## src/rtl/rr_arbiter8.sv

```systemverilog
// Eight-requester round-robin arbiter with a bounded grant hold time.
// Registered one-hot grant plus {valid, index}; priority rotates past each released owner.
module rr_arbiter8 #(
  parameter int unsigned MAX_HOLD = 16,
  parameter int unsigned CNT_W    = 8
) (
  input  logic       clk,
  input  logic       rst_n,
  input  logic       en,
  input  logic [7:0] req,
  output logic [7:0] gnt,
  output logic       gnt_valid,
  output logic [2:0] gnt_id
);

  localparam int unsigned N = 8;
  localparam logic [CNT_W-1:0] HOLD_LAST = CNT_W'(MAX_HOLD - 1);

  typedef enum logic {
    IDLE,
    GRANT
  } state_e;

  state_e           state_q;
  logic [2:0]       ptr_q;
  logic [CNT_W-1:0] hold_cnt_q;

  logic       release_c;
  logic [2:0] base_c;
  logic [2:0] cand_c;
  logic [2:0] win_c;
  logic       found_c;

  // On release the search starts just past the owner, otherwise at ptr.
  always_comb begin
    release_c = (state_q == GRANT) && (!req[gnt_id] || (hold_cnt_q == HOLD_LAST));
    base_c    = (state_q == GRANT) ? (gnt_id + 3'd1) : ptr_q;
    found_c   = 1'b0;
    win_c     = 3'd0;
    cand_c    = 3'd0;
    // Scan from farthest to nearest so the nearest set bit wins.
    for (int k = N - 1; k >= 0; k--) begin
      cand_c = base_c + 3'(k);
      if (req[cand_c]) begin
        found_c = 1'b1;
        win_c   = cand_c;
      end
    end
  end

  always_ff @(posedge clk or negedge rst_n) begin
    if (!rst_n) begin
      state_q    <= IDLE;
      ptr_q      <= 3'd0;
      hold_cnt_q <= '0;
      gnt        <= 8'd0;
      gnt_valid  <= 1'b0;
      gnt_id     <= 3'd0;
    end else begin
      case (state_q)
        IDLE: begin
          if (en && found_c) begin
            state_q    <= GRANT;
            hold_cnt_q <= '0;
            gnt        <= 8'd1 << win_c;
            gnt_valid  <= 1'b1;
            gnt_id     <= win_c;
          end else begin
            gnt       <= 8'd0;
            gnt_valid <= 1'b0;
            gnt_id    <= 3'd0;
          end
        end
        GRANT: begin
          if (!release_c) begin
            hold_cnt_q <= hold_cnt_q + CNT_W'(1);
          end else begin
            ptr_q <= gnt_id + 3'd1;
            // Hand off with no idle gap when anyone else (or the owner alone) still requests.
            if (en && found_c) begin
              hold_cnt_q <= '0;
              gnt        <= 8'd1 << win_c;
              gnt_valid  <= 1'b1;
              gnt_id     <= win_c;
            end else begin
              state_q    <= IDLE;
              hold_cnt_q <= '0;
              gnt        <= 8'd0;
              gnt_valid  <= 1'b0;
              gnt_id     <= 3'd0;
            end
          end
        end
        default: begin
          state_q <= IDLE;
        end
      endcase
    end
  end

endmodule

```

## config.mk

```make
export PLATFORM = asap7
export DESIGN_NAME = rr_arbiter8
export DESIGN_NICKNAME = d
export VERILOG_FILES = /design/src/rtl/rr_arbiter8.sv
export SDC_FILE = /design/constraint.sdc
export NUM_CORES = 1
export LEC_CHECK = 0
export BUFFER_PORTS_ARGS = -buffer_cell BUFx2_ASAP7_75t_R
export CAP_MARGIN = 20
export CORE_MARGIN = 0.75
export CORE_UTILIZATION = 55
export CORNER = TC
export DETAILED_ROUTE_END_ITERATION = 7
export MAX_ROUTING_LAYER = M5
export PLACE_DENSITY = 0.76
export SETUP_SLACK_MARGIN = 30.0
export SKIP_CTS_REPAIR_TIMING = 1
export SLEW_MARGIN = 15
export SYNTH_ARGS = -nofsm -noshare
export SYNTH_HDL_FRONTEND = slang
export SYNTH_SLANG_ARGS = --single-unit
```

## constraint.sdc

```tcl
# times in ps, capacitances in fF
create_clock -name clk -period 603 [get_ports clk]
set_input_delay 90.45 -clock clk [delete_from_list [all_inputs] [get_ports clk]]
set_output_delay 90.45 -clock clk [all_outputs]
set_load 5 [all_outputs]
```

==> impl_summary.txt, run 1 <==
----------------------------------------------------
[Run status]
  Run status ... completed

[STA]
  Largest clock skew in the final design ... 5.85 ps
  Relative slew margins ... 58.3%
  Period utilisation layout ... 83.3%
  RSZ-0062 raised after global routing ... no
  Final sum of negative setup slack ... 0 ps
  Fin. Hold Viols ... 0
  Time the final worst path needs with I/O delays and setup ... 502 ps
  Number of setup violations in the final report ... 0
  Max Freq ... 1990 MHz
  Hold Slack ... 47.8 ps
  Number of slew-limit violations in the final report ... 0
  Worst slew pin tran ... 134 ps

[Floorplanning]
  Starting density of the core ... 55.9%
  Die Width ... 9.69 µm
  Die area ... 93.9 µm²
  Cell Rows ... 30
  I/O pin total ... 23
  Core ar. ... 66.0 µm²
  Die Ht ... 9.69 µm

[Clock tree]
  Worst-path clk slew ... 42 ps
  Root buffer cell ... BUFx2_ASAP7_75t_R
  Largest buffer count on any clock path ... 2
  H-tree levels ... 1
  Number of clock sinks ... 24
  Clock latency on the worst-skew pair ... 50 ps
  Clock tree from TritonCTS ... done
  Num CTS Buffers ... 3

[Global route]
  Pin count of the biggest net entering global routing ... 25
  First-pass GRT wire length ... 1240 µm
  Via count of the first global-routing pass ... 2663
  Remaining global-route overflow ... 0
  Total Routing Usage GR ... 12.6%

[Worst setup path]
  Worst path most repeated cell ... AO21x1_ASAP7_75t_R
  Buffer and inverter count on the worst path ... 1
  Endpoint arrival time on the critical path ... 538 ps
  Kind of end point of the critical path ... flop
  Top Family by Delay on Critical Path ... compound AO/OA/AOI/OAI gates
  Ordered list of cells on the worst path ... XOR2x2 -> OAI21x1 -> BUFx3 -> OA211x2 -> OR4x1 -> NAND2x2 -> AO21x1 -> AO22x1 -> AO21x1 -> AO32x1
  Category of the critical setup timing path ... flop to flop
  Startpoint Class ... flop
  Cell with the largest stage delay on the worst path ... DFFASRHQNx1_ASAP7_75t_R
  Crit path largest cell delay ... 94 ps
  Largest fanout of any net on the critical path ... 16
  Critical Path RT ... 639 ps

[Synth]
  Number of instances in the synthesized netlist ... 295
  Synth Cell Area ... 36.9 µm²
  Synthesized area per cell ... 0.125 µm²
  Sequential-to-total area share from yosys stat ... 24.6%
  Flip-flop and latch count after synthesis ... 24
  Warnings from Yosys ... 1
  Yosys cell types ... 35

[Cells and area]
  Final Instance Area ... 40.5 µm²
  Post-route insts no fill ... 392
  Area growth, synth to finish ... 9.79%
  Total inserted antenna cells ... 0
  Final nets ... 344
  Ratio of cells with drive above 1 in the final layout ... 33.1%
  Layout fillers ... 375
  Commonest cells after routing, fill and taps aside ... INVx1_ASAP7_75t_R, AND3x1_ASAP7_75t_R, BUFx2_ASAP7_75t_R
  Most common library cell in the layout ignoring fill and taps ... INVx1_ASAP7_75t_R

[Worst hold path]
  Class of the tightest hold or removal check ... input pin to async pin

[Place]
  Weighted congestion reported at the end of routability-driven placement ... 0.644
  Number of placed cells counting well taps ... 388
  Count of port buffers added during placement ... 22
  Instance area after placement ... 40.2 µm²
  Half-perimeter wire length of the detailed placement result ... 596 µm

[Route]
  Vias after detailed routing ... 3063
  Number of iterations in the first detailed-routing pass ... 4
  Vias per std cell ... 7.81
  Routed WL ... 760 µm
  Per-cell routed wire length ... 1.94 µm
  DRT iter0 DRCs ... 27
  Post-route ant nets ... 0
  Remaining routing DRC violations ... 0

[Flow run]
  Max-cap violations ... 0

----------------------------------------------------
==> logic make-up (layout without fill, tap and decap cells) <==
group | Yosys count | after routing | synth area share [%]
AO/OA/AOI/OAI | 127 | 127 | 42.7
AND/OR/NAND/NOR | 99 | 99 | 25.0
buffers and inverters | 42 | 56 | 6.71
flip-flops | 24 | 24 | 24.6
XOR/XNOR | 2 | 2 | 0.869
other | 1 | 24 | 0.118
==> stage by stage <==
stage	util, %	setup slack [ps]
4_1_cts	61.4	104
6_report	61.4	101
5_1_grt	61.4	81.9
3_3_place_gp	60.9	115
2_1_floorplan	-	184
3_5_place_dp	60.9	106
==> flip-flops by register name (all words and copies together), names as in the netlist <==
signal,flops
state_q,1
gnt,8
ptr_q,3
hold_cnt_q,8
gnt_id,3
gnt_valid,1
==> cell usage after synthesis <==
library cell             count  area share (%)
AND3x1_ASAP7_75t_R          26             6.2
NOR3x1_ASAP7_75t_R           2            0.87
AOI22x1_ASAP7_75t_R          3             1.2
AND5x1_ASAP7_75t_R           1            0.32
AOI221x1_ASAP7_75t_R         1            0.55
AO221x1_ASAP7_75t_R          9             3.6
NAND2x1_ASAP7_75t_R         19             4.5
AO211x2_ASAP7_75t_R          7             4.4
DFFASRHQNx1_ASAP7_75t_R     24              25
TIEHIx1_ASAP7_75t_R          1            0.12
AND2x2_ASAP7_75t_R          12             2.8
NAND3x1_ASAP7_75t_R          2            0.87
AOI211x1_ASAP7_75t_R         4             1.9
NAND2x2_ASAP7_75t_R          2            0.79
AO21x1_ASAP7_75t_R          22             5.2
OR4x1_ASAP7_75t_R            8             2.2
AOI21x1_ASAP7_75t_R          7             2.2
NOR2x1_ASAP7_75t_R           6             1.4
OAI22x1_ASAP7_75t_R          2            0.79
OR2x2_ASAP7_75t_R           12             2.8
XOR2x2_ASAP7_75t_R           1            0.43
AO22x1_ASAP7_75t_R           6             2.1
OA31x2_ASAP7_75t_R           1            0.59
BUFx2_ASAP7_75t_R            9             1.8
INVx1_ASAP7_75t_R           27             3.2
BUFx3_ASAP7_75t_R            4            0.95
XNOR2x2_ASAP7_75t_R          1            0.43
AO222x2_ASAP7_75t_R          1            0.47
AO32x1_ASAP7_75t_R           9             2.8
OAI21x1_ASAP7_75t_R         11             3.5
OA21x2_ASAP7_75t_R          22             6.1
OA221x2_ASAP7_75t_R          1            0.63
OA211x2_ASAP7_75t_R         21             6.6
OR3x1_ASAP7_75t_R            9             2.1
BUFx6f_ASAP7_75t_R           2            0.79
==> area by class of cell <==
class / instances / area [µm²] / area share (%)
tie cells: 24 / 1.05 / 2.59
inverters: 27 / 1.18 / 2.91
clock inverters: 1 / 0.0729 / 0.180
clock buffers: 3 / 0.219 / 0.540
flip-flops and latches: 24 / 9.10 / 22.4
multi-input cells: 228 / 25.3 / 62.4
repair buffers: 25 / 1.87 / 4.60
well taps: 60 / 1.75 / 4.32
==> layer usage <==
layer  track usage [%]  vias up  wire [µm]
M2                24.3     1690        295
M5               0.662        0          4
M1                   -     1163          -
M6                   -        0          0
M4                1.82        8         78
M7                   -        -          0
M3                19.8      202        381
==> path summary, 6_finish.rpt <==
path                            startpoint            end  slack, ps  cells past startpoint
worst max-delay path             gnt_id[0]         gnt[3]        101                     10
worst min-delay path                 rst_n  hold_cnt_q[0]         48                      1
worst max register to register   gnt_id[0]         gnt[3]        101                     10
worst min register to register      gnt[1]         gnt[1]         66                      2
max in group asynchronous            rst_n  hold_cnt_q[2]        529                      1
min in group clk                    gnt[1]         gnt[1]         66                      2
==> worst reg2reg max path: cells and delay by family, from the launching register on <==
family | cells | stage delay [ps]
buffers and inverters | 1 | 50
flip-flops | 1 | 94
AO/OA/AOI/OAI | 6 | 204
XOR/XNOR | 1 | 58
AND/OR/NAND/NOR | 2 | 81
Power of run 1 is not shown: default switching activity piles up to over one toggle a cycle in this logic, so the estimate is an artifact.
==> run 2, diff against run 1 <==
==> constraint.sdc (replaced) <==
# times in ps, capacitances in fF
create_clock -name clk -period 500 [get_ports clk]
set_input_delay 75 -clock clk [delete_from_list [all_inputs] [get_ports clk]]
set_output_delay 75 -clock clk [all_outputs]
set_load 5 [all_outputs]
==> run 2 against run 1 <==
Compared with the run above: register-to-register slack worse by 57 ps; final cell count up 3.1%; routed wire length grew 4.1%; global-route usage increased by 0.31 points; maximum frequency grew 10%; non-clock buffer count up 12; via count rose by 1.2%; largest cell class unchanged.
==> impl_summary.txt, run 2 (synthesized netlist as in run 1, its figures left out) <==
----------------------------------------------------
[Run status]
  Run status ... completed

[Clock tree]
  Worst-path clk slew ... 40 ps (-2 ps)
  Clock tree from TritonCTS ... done
  Clock latency on the worst-skew pair ... 51 ps (about the same)
  Largest buffer count on any clock path ... 2 (unchanged)
  Root buffer cell ... BUFx2_ASAP7_75t_R
  Number of clock sinks ... 24 (unchanged)
  H-tree levels ... 1 (unchanged)
  Num CTS Buffers ... 3 (unchanged)

[Cells and area]
  Total inserted antenna cells ... 0 (unchanged)
  Ratio of cells with drive above 1 in the final layout ... 36.3% (+3.2 points)
  Commonest cells after routing, fill and taps aside ... INVx1_ASAP7_75t_R, AND3x1_ASAP7_75t_R, BUFx2_ASAP7_75t_R
  Area occupied by multi-input gates ... 25.6 µm² (+1.0%)
  Final nets ... 356 (+3.5%)
  Area used by sequential logic in the layout ... 9.10 µm² (unchanged)
  Layout fillers ... 355 (-5.3%)
  Largest registers ... gnt x8, hold_cnt_q x8
  Area growth, synth to finish ... 13.5%
  Most common library cell in the layout ignoring fill and taps ... INVx1_ASAP7_75t_R

[STA]
  Max Freq ... 2190 MHz (+10%)
  Fin. Hold Viols ... 0 (unchanged)
  Number of setup violations in the final report ... 0 (unchanged)
  Final sum of negative setup slack ... 0 ps (unchanged)
  Relative slew margins ... 55.9% (-2.4 points)
  Worst Setup Slack, final ... 44.2 ps (-56.7 ps)
  Worst slew pin tran ... 141 ps (+7.54 ps)
  Period utilisation layout ... 91.2% (+7.9 points)
  RSZ-0062 raised after global routing ... no
  Largest clock skew in the final design ... 5.34 ps (-0.515 ps)
  Time the final worst path needs with I/O delays and setup ... 456 ps (-46.3 ps)
  Number of slew-limit violations in the final report ... 0 (unchanged)

[Floorplanning]
  Cell Rows ... 30 (unchanged)
  Die area ... 93.9 µm² (unchanged)
  Starting density of the core ... 55.9% (unchanged)
  I/O pin total ... 23 (unchanged)
  Die Ht ... 9.69 µm (unchanged)
  Core ar. ... 66.0 µm² (unchanged)
  Die Width ... 9.69 µm (unchanged)

[Worst setup path]
  Reg-to-Reg Start ... gnt_id[0]
  Largest fanout of any net on the critical path ... 12 (-4)
  Depth of the worst register-to-register path ... 10 (unchanged)
  Kind of end point of the critical path ... flop
  Startpoint Class ... flop
  Endpoint arrival time on the critical path ... 489 ps (-50 ps)
  Category of the critical setup timing path ... flop to flop
  FF-to-FF End ... gnt[4]
  Reg-to-reg slack, setup ... 44 ps (-57 ps)
  Worst setup path startpoint ... gnt_id[0]
  Critical Path RT ... 533 ps (-106 ps)

[Place]
  Half-perimeter wire length of the detailed placement result ... 611 µm (+2.6%)
  Worst setup slack before clock tree synthesis ... 32.0 ps (-73.8 ps)
  Count of port buffers added during placement ... 22 (unchanged)
  Weighted congestion reported at the end of routability-driven placement ... 0.633 (-1.7%)

[Global route]
  Pin count of the biggest net entering global routing ... 25 (unchanged)
  First-pass GRT wire length ... 1270 µm (+2.0%)
  Remaining global-route overflow ... 0 (unchanged)
  Total Routing Usage GR ... 12.9% (+0.31 points)
  Via count of the first global-routing pass ... 2669 (+0.23%)

[Route]
  Post-route ant nets ... 0 (unchanged)
  DRT iter0 DRCs ... 72 (+170%)
  Vias after detailed routing ... 3101 (+1.2%)
  Remaining routing DRC violations ... 0 (unchanged)
  Routed WL ... 791 µm (+4.1%)
  Vias per std cell ... 7.68 (-1.8%)
  Number of iterations in the first detailed-routing pass ... 4 (unchanged)
  Per-cell routed wire length ... 1.96 µm (+0.99%)

[Flow run]
  Max-cap violations ... 0 (unchanged)

[Worst hold path]
  Class of the tightest hold or removal check ... input pin to async pin

----------------------------------------------------
## run 2: how the worst max path moves through the flow
stage / slack (ps) / end / cells after the start
finish: 44 / gnt[4] / 10
detailed placement: 32 / gnt[4] / 10
CTS: 29 / gnt[4] / 10
global placement: 39 / gnt[5] / 10
floorplan: 81 / gnt[4] / 11
global route: 28 / gnt[7] / 12
## run 2: worst max-delay path: stages, from the launching register on
cell and delay (ps):
DFFASRHQNx1_ASAP7_75t_R 87, OR2x2_ASAP7_75t_R 48, NAND2x2_ASAP7_75t_R 33, BUFx3_ASAP7_75t_R 39
AO22x1_ASAP7_75t_R 37, NAND2x1_ASAP7_75t_R 20, AO222x2_ASAP7_75t_R 43, OA211x2_ASAP7_75t_R 38
OR4x1_ASAP7_75t_R 39, NAND2x1_ASAP7_75t_R 23, AO32x1_ASAP7_75t_R 29
## run 2: final cells by class
class,instances,area share (%)
inverter,27,2.82
tap,60,4.18
clock inverter,1,0.174
tie,24,2.51
clock buffer,3,0.522
multi-input combinational,228,61.0
sequential,24,21.7
timing repair buffer,37,7.10
## run 2: layer usage
layer  routed length (µm)  global-route usage [%]
M7                      0                       -
M6                      0                       -
M5                      6                   0.838
M4                     85                    1.73
M3                    399                    20.3
M2                    299                    24.9
## run 2: through the flow
step                util [%]  area (µm²)  instances  hold slack (ps)
finish                  63.4        41.9        404             31.5
global placement        61.6        40.7        393             67.8
floorplan                  -        37.9        318             53.8
detailed placement      61.6        40.7        393             68.2
CTS                     62.0        41.0        397             31.9
global route            63.4        41.9        404             31.7
Power of run 2 is left out for the same reason.
==> run 3, diff against run 2 <==
--- a/config.mk
+++ b/config.mk
@@ -7,12 +7,15 @@
 export LEC_CHECK = 0
 export BUFFER_PORTS_ARGS = -buffer_cell BUFx2_ASAP7_75t_R
 export CAP_MARGIN = 20
+export CELL_PAD_IN_SITES_DETAIL_PLACEMENT = 0
+export CELL_PAD_IN_SITES_GLOBAL_PLACEMENT = 2
 export CORE_MARGIN = 0.75
-export CORE_UTILIZATION = 55
+export CORE_UTILIZATION = 40
 export CORNER = TC
 export DETAILED_ROUTE_END_ITERATION = 7
+export GPL_TIMING_DRIVEN = 0
 export MAX_ROUTING_LAYER = M5
-export PLACE_DENSITY = 0.76
+export PLACE_DENSITY_LB_ADDON = 0.1
 export SETUP_SLACK_MARGIN = 30.0
 export SKIP_CTS_REPAIR_TIMING = 1
 export SLEW_MARGIN = 15
==> constraint.sdc (replaced) <==
# times in ps, capacitances in fF
create_clock -name clk -period 446 [get_ports clk]
set_input_delay 66.9 -clock clk [delete_from_list [all_inputs] [get_ports clk]]
set_output_delay 66.9 -clock clk [all_outputs]
set_load 5 [all_outputs]
==> run 3 against run 2 <==
Compared with the run above: hold slack worse by 7.7 ps; non-clock buffer count up 21; sequential cell count unchanged; critical path type unchanged; cell area up 6.4%; clock skew down 0.47 ps; core utilization down 14 points; worst setup slack worse by 38 ps; routed wire length up 13%; via count up 3.3%.
==> impl_summary.txt, run 3 (synthesized netlist as in run 1, its figures left out) <==
----------------------------------------------------
[Clock tree]
  Clock tree from TritonCTS ... done
  Root buffer cell ... BUFx2_ASAP7_75t_R
  H-tree levels ... 1 (unchanged)
  Clock latency on the worst-skew pair ... 49 ps (-2 ps)
  Number of clock sinks ... 24 (unchanged)
  Worst-path clk slew ... 40 ps (about the same)
  Num CTS Buffers ... 3 (unchanged)
  Largest buffer count on any clock path ... 2 (unchanged)

[Worst setup path]
  Endpoint arrival time on the critical path ... 476 ps (-12 ps)
  Startpoint Class ... flop
  Critical Path RT ... 482 ps (-51 ps)
  Category of the critical setup timing path ... flop to flop
  Kind of end point of the critical path ... flop
  Largest fanout of any net on the critical path ... 6 (-6)

[STA]
  Period utilisation layout ... 98.7% (+7.5 points)
  Max Freq ... 2270 MHz (+3.6%)
  RSZ-0062 raised after global routing ... yes
  Hold Slack ... 23.8 ps (-7.72 ps)
  Worst slew pin tran ... 108 ps (-33.4 ps)
  Number of setup violations in the final report ... 0 (unchanged)
  Time the final worst path needs with I/O delays and setup ... 440 ps (-15.7 ps)
  Number of slew-limit violations in the final report ... 0 (unchanged)
  Relative slew margins ... 66.3% (+10 points)
  Fin. Hold Viols ... 0 (unchanged)
  Largest clock skew in the final design ... 4.87 ps (-0.469 ps)

[Floorplanning]
  Die Width ... 11.1 µm (+15%)
  Die Ht ... 11.1 µm (+15%)
  Starting density of the core ... 40.9% (-15 points)
  Die area ... 123 µm² (+31%)
  Core ar. ... 90.3 µm² (+37%)
  I/O pin total ... 23 (unchanged)
  Cell Rows ... 35 (+17%)

[Route]
  Per-cell routed wire length ... 2.05 µm (+4.6%)
  Routed WL ... 893 µm (+13%)
  Remaining routing DRC violations ... 0 (unchanged)
  Post-route ant nets ... 0 (unchanged)
  DRT iter0 DRCs ... 65 (-9.7%)
  Vias per std cell ... 7.35 (-4.3%)
  Vias after detailed routing ... 3204 (+3.3%)
  Number of iterations in the first detailed-routing pass ... 4 (unchanged)

[Cells and area]
  Layout fillers ... 523 (+47%)
  Ratio of cells with drive above 1 in the final layout ... 42.1% (+5.7 points)
  Total inserted antenna cells ... 0 (unchanged)
  Area growth, synth to finish ... 20.8%
  Largest registers ... gnt x8, hold_cnt_q x8
  Commonest cells after routing, fill and taps aside ... BUFx2_ASAP7_75t_R, INVx1_ASAP7_75t_R, BUFx3_ASAP7_75t_R, AND3x1_ASAP7_75t_R
  Fraction of the core area covered by cells at the end of the flow ... 49.4% (-14 points)
  Most common library cell in the layout ignoring fill and taps ... BUFx2_ASAP7_75t_R
  Final nets ... 378 (+6.2%)
  Final Instance Area ... 44.6 µm² (+6.4%)

[Worst hold path]
  Class of the tightest hold or removal check ... input pin to async pin

[Place]
  Instance area after placement ... 41.6 µm² (+2.2%)
  Half-perimeter wire length of the detailed placement result ... 679 µm (+11%)
  Weighted congestion reported at the end of routability-driven placement ... 0.649 (+2.6%)
  Count of port buffers added during placement ... 22 (unchanged)

[Run status]
  Run status ... completed

[Global route]
  Pin count of the biggest net entering global routing ... 25 (unchanged)
  Total Routing Usage GR ... 11.4% (-1.5 points)
  Via count of the first global-routing pass ... 2740 (+2.7%)
  First-pass GRT wire length ... 1400 µm (+10%)
  Remaining global-route overflow ... 0 (unchanged)

[Flow run]
  Max-cap violations ... 0 (unchanged)

----------------------------------------------------
## run 3: cell count changes in the layout (fill, tap and decap cells not counted), sizes merged
cell   previous run  this run
BUF              40        62
INV              28        27
OAI21            11        12
## run 3: layout make-up
cell class                      count  area [µm²]  area share, %
Buffer                             15        1.40           3.14
Clock buffer                        4       0.394          0.883
Inverter                           27        1.20           2.68
Multi-Input combinational cell    229        25.9           58.0
Sequential cell                    24        9.10           20.4
Tap cell                           70        2.04           4.58
Tie cell                           24        1.05           2.35
Timing Repair Buffer               43        3.56           7.98
## run 3: final timing paths
check	from	to	slack [ps]	cells after the start
worst max-delay path	gnt_id[1]	gnt[5]	6	11
worst min-delay path	rst_n	hold_cnt_q[2]	24	1
worst max register to register	gnt_id[1]	gnt[5]	6	11
worst min register to register	gnt[2]	gnt[2]	65	2
max in group asynchronous	rst_n	gnt[5]	392	1
min in group clk	gnt[2]	gnt[2]	65	2
## run 3: layer usage
layer / wire length (µm) / track usage [%] / vias up
M3: 427 / 16.5 / 173
M1: - / - / 1232
M4: 58 / 1.55 / 15
M2: 402 / 23.8 / 1784
M5: 6 / 0.718 / 0
M7: 0 / - / -
M6: 0 / - / 0
## run 3: worst max-delay path, cell delays in order, from the launching register on
cell,delay (ps)
DFFASRHQNx1_ASAP7_75t_R,72
BUFx3_ASAP7_75t_R,26
XOR2x2_ASAP7_75t_R,43
OAI21x1_ASAP7_75t_R,25
BUFx3_ASAP7_75t_R,28
AO211x2_ASAP7_75t_R,32
AND2x4_ASAP7_75t_R,26
AO222x2_ASAP7_75t_R,39
OA211x2_ASAP7_75t_R,38
OR4x1_ASAP7_75t_R,43
NAND2x2_ASAP7_75t_R,22
AO32x1_ASAP7_75t_R,28
## run 3: stage by stage
stage | std cells | setup TNS, ps | setup WS, ps
2_1_floorplan | 318 | 0 | 30.1
3_3_place_gp | 410 | -77.0 | -12.0
3_5_place_dp | 410 | -46.8 | -9.70
4_1_cts | 414 | -87.2 | -13.2
5_1_grt | 436 | -3.71 | -1.95
6_report | 436 | 0 | 5.96
Power of run 3 is left out for the same reason.
